$ cat config.mk
export PLATFORM = ihp-sg13g2
export DESIGN_NAME = tennis_node
export DESIGN_NICKNAME = d
export VERILOG_FILES = /design/src/rtl/tennis_node.sv
export SDC_FILE = /design/constraint.sdc
export NUM_CORES = 1
export LEC_CHECK = 0
export ABC_AREA = 1
export BUFFER_PORTS_ARGS = -buffer_cell sg13g2_buf_1
export CAP_MARGIN = 40
export CORE_MARGIN = 25
export CORE_UTILIZATION = 50
export CTS_BUF_LIST = sg13g2_buf_4 sg13g2_buf_8
export DETAILED_ROUTE_END_ITERATION = 10
export PLACE_DENSITY = 0.88
export SYNTH_ARGS = -nofsm -noshare
export SYNTH_HDL_FRONTEND = slang
export SYNTH_SLANG_ARGS = --single-unit
$ cat constraint.sdc
create_clock -name clk -period 1.1 [get_ports clk]
set_input_delay 0.22 -clock clk [delete_from_list [all_inputs] [get_ports clk]]
set_output_delay 0.22 -clock clk [all_outputs]
set_load 0.02 [all_outputs]
$ cat src/rtl/tennis_node.sv
// tennis_node: one end of a ping-pong link built on an external PPM Encoder/Decoder pair.
//
// The initiator serves first. It owns the LISTEN timeout and the bounded retry and it
// raises a sticky link_fail flag when the retries run out. The responder answers every
// good word with its own LFSR word. When a reply is lost, the responder sees the same
// word again and resends its previous reply.
//
// Optional feature: define TENNIS_STATS_EN to build the ok/err/timeout counters.
// Without it the three count ports read constant 0.
//
// Ports:
//   clk, rst_n              clock and asynchronous active-low reset
//   en                      level; the node leaves IDLE while high
//   start_ENC, data_ENC     one-cycle start pulse and held word to the Encoder
//   avail_ENC               Encoder idle/ready
//   data_DEC, avail_DEC,
//   error_DEC               received word, word-present flag and corrupt flag from the Decoder
//   read_DEC                one-cycle consume pulse to the Decoder
//   expected_data_received  one-cycle pulse on each good exchange
//   link_fail               sticky; set when the retries are exhausted
//   state_o                 current FSM state code
//   ok_count, err_count,
//   to_count                saturating statistics counters
module tennis_node #(
   parameter int               WIDTH     = 8,
   parameter int               INITIATOR = 0,
   parameter int               TIMEOUT   = 1540,
   parameter int               MAX_RETRY = 3,
   parameter logic [WIDTH-1:0] SEED_TX   = 8'h42,
   parameter logic [WIDTH-1:0] SEED_RX   = 8'h8F,
   parameter logic [WIDTH-1:0] TAPS      = 8'hB8
) (
   input  logic             clk,
   input  logic             rst_n,
   input  logic             en,
   output logic             start_ENC,
   output logic [WIDTH-1:0] data_ENC,
   input  logic             avail_ENC,
   input  logic [WIDTH-1:0] data_DEC,
   input  logic             avail_DEC,
   input  logic             error_DEC,
   output logic             read_DEC,
   output logic             expected_data_received,
   output logic             link_fail,
   output logic [2:0]       state_o,
   output logic [15:0]      ok_count,
   output logic [15:0]      err_count,
   output logic [15:0]      to_count
);

   localparam logic [WIDTH-1:0] ONE_W    = {{(WIDTH-1){1'b0}}, 1'b1};
   localparam logic [WIDTH-1:0] TX_INIT  = (SEED_TX == '0) ? ONE_W : SEED_TX;
   localparam logic [WIDTH-1:0] RX_INIT  = (SEED_RX == '0) ? ONE_W : SEED_RX;
   localparam int               TW       = $clog2(TIMEOUT + 1);
   localparam logic [TW-1:0]    T_LAST   = TW'(TIMEOUT - 1);
   localparam int               RW       = $clog2(MAX_RETRY + 2);
   localparam logic [RW-1:0]    R_MAX    = RW'(MAX_RETRY);
   localparam bit               IS_INIT  = (INITIATOR != 0);

   typedef enum logic [2:0] {
      ST_IDLE    = 3'd0,
      ST_SEND    = 3'd1,
      ST_TX_BUSY = 3'd2,
      ST_LISTEN  = 3'd3,
      ST_CHECK   = 3'd4,
      ST_FAIL    = 3'd5
   } state_t;

   function automatic logic [WIDTH-1:0] lfsr_step(input logic [WIDTH-1:0] v);
      return {v[WIDTH-2:0], ^(v & TAPS)};
   endfunction

   state_t           state_r, state_s;
   logic [WIDTH-1:0] tx_lfsr_r, tx_lfsr_s, exp_lfsr_r, exp_lfsr_s;
   logic [WIDTH-1:0] prev_tx_r, prev_tx_s, prev_exp_r, prev_exp_s;
   logic             prev_valid_r, prev_valid_s;
   logic [RW-1:0]    retry_r, retry_s;
   logic [TW-1:0]    timer_r, timer_s;
   logic             seen_low_r, seen_low_s;
   logic [WIDTH-1:0] rx_word_r, rx_word_s, resp_word_r, resp_word_s;
   logic             rx_err_r, rx_err_s;
   logic             start_r, start_s, read_r, read_s, edr_r, edr_s;
   logic [WIDTH-1:0] data_enc_r, data_enc_s;
   logic             link_fail_r, link_fail_s;
   logic             ok_inc_s, err_inc_s, to_inc_s, retry_path_s;

   // Next-state and next-output decode for the exchange FSM
   always_comb begin
      state_s      = state_r;
      tx_lfsr_s    = tx_lfsr_r;
      exp_lfsr_s   = exp_lfsr_r;
      prev_tx_s    = prev_tx_r;
      prev_exp_s   = prev_exp_r;
      prev_valid_s = prev_valid_r;
      retry_s      = retry_r;
      timer_s      = timer_r;
      seen_low_s   = seen_low_r;
      rx_word_s    = rx_word_r;
      rx_err_s     = rx_err_r;
      resp_word_s  = resp_word_r;
      data_enc_s   = data_enc_r;
      link_fail_s  = link_fail_r;
      start_s      = 1'b0;
      read_s       = 1'b0;
      edr_s        = 1'b0;
      ok_inc_s     = 1'b0;
      err_inc_s    = 1'b0;
      to_inc_s     = 1'b0;
      retry_path_s = 1'b0;
      case (state_r)
         ST_IDLE: begin
            timer_s = '0;
            if (en) begin
               state_s = IS_INIT ? ST_SEND : ST_LISTEN;
            end else begin
               state_s = ST_IDLE;
            end
         end
         ST_SEND: begin
            if (avail_ENC) begin
               start_s    = 1'b1;
               data_enc_s = IS_INIT ? tx_lfsr_r : resp_word_r;
               seen_low_s = 1'b0;
               state_s    = ST_TX_BUSY;
            end else begin
               state_s = ST_SEND;
            end
         end
         ST_TX_BUSY: begin
            // A high avail_ENC only counts as completion after it has been seen low
            if (!avail_ENC) begin
               seen_low_s = 1'b1;
            end else if (seen_low_r) begin
               timer_s = '0;
               state_s = (IS_INIT || en) ? ST_LISTEN : ST_IDLE;
            end else begin
               state_s = ST_TX_BUSY;
            end
         end
         ST_LISTEN: begin
            if (avail_DEC) begin
               read_s    = 1'b1;
               rx_word_s = data_DEC;
               rx_err_s  = error_DEC;
               state_s   = ST_CHECK;
            end else if (IS_INIT && (timer_r == T_LAST)) begin
               to_inc_s     = 1'b1;
               retry_path_s = 1'b1;
            end else if (IS_INIT) begin
               timer_s = timer_r + TW'(1'b1);
            end else begin
               state_s = ST_LISTEN;
            end
         end
         ST_CHECK: begin
            if (IS_INIT) begin
               if (!rx_err_r && (rx_word_r == exp_lfsr_r)) begin
                  edr_s      = 1'b1;
                  ok_inc_s   = 1'b1;
                  retry_s    = '0;
                  tx_lfsr_s  = lfsr_step(tx_lfsr_r);
                  exp_lfsr_s = lfsr_step(exp_lfsr_r);
                  state_s    = en ? ST_SEND : ST_IDLE;
               end else begin
                  err_inc_s    = 1'b1;
                  retry_path_s = 1'b1;
               end
            end else begin
               if (rx_err_r) begin
                  err_inc_s = 1'b1;
                  state_s   = en ? ST_LISTEN : ST_IDLE;
               end else if (rx_word_r == exp_lfsr_r) begin
                  edr_s        = 1'b1;
                  ok_inc_s     = 1'b1;
                  prev_tx_s    = tx_lfsr_r;
                  prev_exp_s   = exp_lfsr_r;
                  prev_valid_s = 1'b1;
                  resp_word_s  = tx_lfsr_r;
                  tx_lfsr_s    = lfsr_step(tx_lfsr_r);
                  exp_lfsr_s   = lfsr_step(exp_lfsr_r);
                  state_s      = ST_SEND;
               end else if (prev_valid_r && (rx_word_r == prev_exp_r)) begin
                  // The peer missed our reply and repeated its word; answer it again
                  resp_word_s = prev_tx_r;
                  state_s     = ST_SEND;
               end else begin
                  err_inc_s = 1'b1;
                  state_s   = en ? ST_LISTEN : ST_IDLE;
               end
            end
         end
         ST_FAIL: begin
            link_fail_s = 1'b1;
            state_s     = ST_FAIL;
         end
         default: begin
            state_s = ST_IDLE;
         end
      endcase

      // Shared retry path for timeouts and bad replies; the same word is resent
      if (retry_path_s) begin
         retry_s = retry_r + RW'(1'b1);
         if (retry_r >= R_MAX) begin
            link_fail_s = 1'b1;
            state_s     = ST_FAIL;
         end else begin
            state_s = en ? ST_SEND : ST_IDLE;
         end
      end else begin
         retry_s = retry_s;
      end
   end

   // State, datapath and registered-output update
   always_ff @(posedge clk or negedge rst_n) begin
      if (!rst_n) begin
         state_r      <= ST_IDLE;
         tx_lfsr_r    <= TX_INIT;
         exp_lfsr_r   <= RX_INIT;
         prev_tx_r    <= '0;
         prev_exp_r   <= '0;
         prev_valid_r <= 1'b0;
         retry_r      <= '0;
         timer_r      <= '0;
         seen_low_r   <= 1'b0;
         rx_word_r    <= '0;
         rx_err_r     <= 1'b0;
         resp_word_r  <= '0;
         data_enc_r   <= '0;
         link_fail_r  <= 1'b0;
         start_r      <= 1'b0;
         read_r       <= 1'b0;
         edr_r        <= 1'b0;
      end else begin
         state_r      <= state_s;
         tx_lfsr_r    <= tx_lfsr_s;
         exp_lfsr_r   <= exp_lfsr_s;
         prev_tx_r    <= prev_tx_s;
         prev_exp_r   <= prev_exp_s;
         prev_valid_r <= prev_valid_s;
         retry_r      <= retry_s;
         timer_r      <= timer_s;
         seen_low_r   <= seen_low_s;
         rx_word_r    <= rx_word_s;
         rx_err_r     <= rx_err_s;
         resp_word_r  <= resp_word_s;
         data_enc_r   <= data_enc_s;
         link_fail_r  <= link_fail_s;
         start_r      <= start_s;
         read_r       <= read_s;
         edr_r        <= edr_s;
      end
   end

   assign start_ENC              = start_r;
   assign data_ENC               = data_enc_r;
   assign read_DEC               = read_r;
   assign expected_data_received = edr_r;
   assign link_fail              = link_fail_r;
   assign state_o                = state_r;

`ifdef TENNIS_STATS_EN
   logic [15:0] ok_r, err_r, to_r;

   // Saturating statistics counters
   always_ff @(posedge clk or negedge rst_n) begin
      if (!rst_n) begin
         ok_r  <= 16'h0000;
         err_r <= 16'h0000;
         to_r  <= 16'h0000;
      end else begin
         if (ok_inc_s && (ok_r != 16'hFFFF)) begin
            ok_r <= ok_r + 16'd1;
         end
         if (err_inc_s && (err_r != 16'hFFFF)) begin
            err_r <= err_r + 16'd1;
         end
         if (to_inc_s && (to_r != 16'hFFFF)) begin
            to_r <= to_r + 16'd1;
         end
      end
   end

   assign ok_count  = ok_r;
   assign err_count = err_r;
   assign to_count  = to_r;
`else
   logic unused_stats_s;
   assign unused_stats_s = ^{ok_inc_s, err_inc_s, to_inc_s};
   assign ok_count  = 16'h0000;
   assign err_count = 16'h0000;
   assign to_count  = 16'h0000;
`endif

endmodule

==> summary.txt <==
STA
  • Unrepaired setup endpoints after global routing: yes
  • Tmin final: ~1.2 ns
  • Final setup skew: approximately 0.0052 ns
  • Final Hold Vio Count: 0
  • Slew HR: 0.913
  • # setup viols final: 27
  • Worst slew pin tran: around 0.22 ns
  • Slew Limit Fails: 0
  • Max-fanout violation count: 1
  • Fmax: about 0.86 GHz
  • Worst Slack Setup Final: -0.0590 ns
  • Hold_ws: 0.0692 ns
  • Final period util: 1.05

Min path
  • Hold Crit Depth: 3
  • Min-Delay Path Class: input port to flop
  • WHS Endpoint: rx_word_r[5]$_DFFE_PN0P_
  • Hold Path Origin: data_DEC[5]

Power and ir drop
  • Overall power: between 6 and 7 mW
  • VDD IR-drop max: 11400 µV
  • P_leak: 277 nW
  • Pwr per Cell Area: just under 1000 nW/µm²

Cells and area
  • Area growth syn-to-layout: 20.9%
  • Fillers: 446
  • # diodes: 0
  • Post-route cell area: about 6200 µm²
  • Flip-flop and latch area: 2860 µm²
  • Share of cells above drive strength 1: 0.142
  • Nets@finish: 411
  • Multi-input gate area: around 1800 µm²
  • Post-Layout Cell Count: around 400

Global route
  • Total global-route track usage: 0.0601
  • Vias in the first global route: around 2.3k
  • Gr ovfl total: 0
  • First-pass GRT wire length: 15.4 mm
  • Initial antenna violation count: 0
  • Largest net degree at the start of global routing: 17

Run status
  • Failing checks: max-fanout violations, negative setup slack
  • Status: finished, violations left

Clock network
  • Hold_buf cts: 0
  • CTS tree: built
  • Clk slew on worst S/H paths: 0.03 ns
  • CTS sink count: 58
  • Max clock buf depth: 2
  • Number of buffers created by CTS: 17
  • H-tree depth: 4
  • Clock Tree Root: buf_4
  • Worst-Skew Late Latency: roughly 0.33 ns

Placement
  • Placed inst area: 5610 µm²
  • Placer congestion estimate: 0.539
  • IO buf count: 28
  • Dpl hpwl: between 7 and 8 mm
  • Pre-CTS worst setup slack: -0.000658 ns
  • DP Cell Count: between 300 and 400

Worst setup path
  • Worst R2R End: prev_tx_r[0]$_DFFE_PN0P_
  • FF-to-FF Start: rx_word_r[2]$_DFFE_PN0P_
  • Worst reg2reg setup slack: -0.06 ns
  • WS Path Type: flop to flop
  • CP arrival: 1.34 ns
  • CP Max Fanout: 5
  • Reg2reg path depth: 9
  • CP startpoint kind: flop
  • CP Capture Type: flop
  • WP data required: 1.28 ns

Job
  • Max Cap Viol: 0

Synth
  • Register area share after synthesis: 0.554
  • Syn Std Cell Area: a little over 5000 µm²
  • Post-synthesis cell count: 315
  • Distinct cell type count after synthesis: 23
  • Synth Warn #: 1
  • Avg Cell Area, Syn: about 16 µm²
  • #FFs+latches synth: between 50 and 60

Detailed routing
  • Vias per inst: ~5.6
  • DRC: 0
  • WL per Instance: approximately 26 µm
  • Initial drt markers: ~210
  • Drt total wl: just over 10 mm
  • DR vias: between 2k and 2.5k
  • Drt pass-1 iters: 4
  • Final ANT Viol Nets: 0

Floorplan
  • Taps Inserted: 0
  • # IOs: 77
  • Rows: 26
  • Starting density of the core: 0.518
  • Die W: 151 µm
  • Die height: about 150 µm
  • Die area: between 20000 and 25000 µm²
  • Core box area: 9910 µm²
report_power, final:
part	total (mW)	switching [mW]	internal, mW
registers	3.42	0.168	3.25
clock network	1.72	0.615	1.11
logic	0.890	0.502	0.388
worst max path at each step:
stage / from / end / slack, ns / depth (start not counted)
5_1_grt: exp_lfsr_r[0]$_DFFE_PN1P_ / resp_word_r[7]$_DFFE_PN0P_ / -0.12 / 9
3_5_place_dp: exp_lfsr_r[6]$_DFFE_PN0P_ / tx_lfsr_r[6]$_DFFE_PN1P_ / -0.0007 / 10
4_1_cts: state_o[1]$_DFFE_PN0P_ / prev_tx_r[7]$_DFFE_PN0P_ / 0.003 / 6
2_1_floorplan: state_o[2]$_DFFE_PN0P_ / exp_lfsr_r[6]$_DFFE_PN0P_ / 0.04 / 6
6_report: rx_word_r[2]$_DFFE_PN0P_ / prev_tx_r[0]$_DFFE_PN0P_ / -0.06 / 9
3_3_place_gp: exp_lfsr_r[6]$_DFFE_PN0P_ / tx_lfsr_r[3]$_DFFE_PN0P_ / 0.04 / 9
critical path: stages (launching register included):
cell      delay [ns]
dfrbpq_2        0.21
xor2_1          0.12
nand2_1         0.10
nor2_2          0.10
nand2_2         0.08
inv_2           0.04
nand2_2         0.06
buf_8           0.10
buf_8           0.08
o21ai_1         0.12
layout make-up:
class	count	share of cell area
Clock buffer	17	0.0632
Clock inverter	6	0.00526
Inverter	23	0.0205
Multi-Input combinational cell	177	0.283
Sequential cell	58	0.461
Tie cell	48	0.0562
Timing Repair Buffer	72	0.111
cells in the final DEF, fill, tap and decap left out:
master and n:
tielo 48, dfrbpq_1 47, inv_2 1, a21oi_1 4, xor2_1 7, nor3_1 4, buf_2 4, nor2b_2 1
nor3_2 1, buf_4 9, o21ai_1 34, inv_1 28, nor4_2 1, xnor2_1 12, nor2_1 6, nor2_2 2
buf_1 54, nand2_2 3, a21oi_2 2, nor2b_1 2, buf_8 22, nand3_1 4, nand4_1 2, a21o_1 1
dfrbpq_2 11, mux2_1 15, nand2_1 71, nand2b_1 5
cell families (layout without fill, tap and decap cells):
kind of cell,after synthesis,count (layout),synth area share
xor gates and xnor gates,19,19,0.0537
DFF,58,58,0.554
buffers and inverters,79,118,0.110
muxes,15,15,0.0530
and+or+nand+nor,102,102,0.154
AOI/OAI and AO/OA,41,41,0.0742
other,1,48,0.00141
timing repair:
action                     CTS  global route
setup endpoints to repair   23            49
pin swaps                    1            10
setup buffers                0             4
resized for setup           11            19
through the flow:
stage | setup TNS, ns | util
after CTS | 0 | 0.612
after global routing | -2.36 | 0.626
after global placement | 0 | 0.567
final | -0.608 | 0.626
after detailed placement | -0.000658 | 0.567
after floorplan | 0 | -
flip-flops by register name, indices dropped and copies added, names as in the netlist, 3 cells and up:
register / cells
prev_tx_r: 4
state_o: 3
tx_lfsr_r: 7
exp_lfsr_r: 8
data_ENC: 8
resp_word_r: 8
rx_word_r: 8
prev_exp_r: 5
per-layer routing:
metal   track usage  wire length (µm)  vias up
Metal1            -                 -     1126
Metal2        0.144              5060     1029
Metal3       0.0993              4680      102
Metal4      0.00194               579        0
Metal5            0                 0        -
cells in the mapped netlist (all sizes together):
| cell | number | area, µm² |
|---|---|---|
| tielo | 1 | 7.26 |
| xnor2 | 12 | 174 |
| nor3 | 5 | 45.4 |
| nand2b | 5 | 45.4 |
| mux2 | 15 | 272 |
| nor4 | 1 | 10.9 |
| nor2b | 3 | 27.2 |
| inv | 23 | 127 |
| nand2 | 74 | 548 |
| a21o | 1 | 12.7 |
| a21oi | 6 | 59.9 |
| xor2 | 7 | 102 |
| dfrbpq | 58 | 2840 |
| nand4 | 2 | 21.8 |
| nand3 | 4 | 36.3 |
| o21ai | 34 | 308 |
| nor2 | 8 | 58.1 |
| buf | 56 | 435 |
No activity file was read; power rests on OpenSTA's default activity.
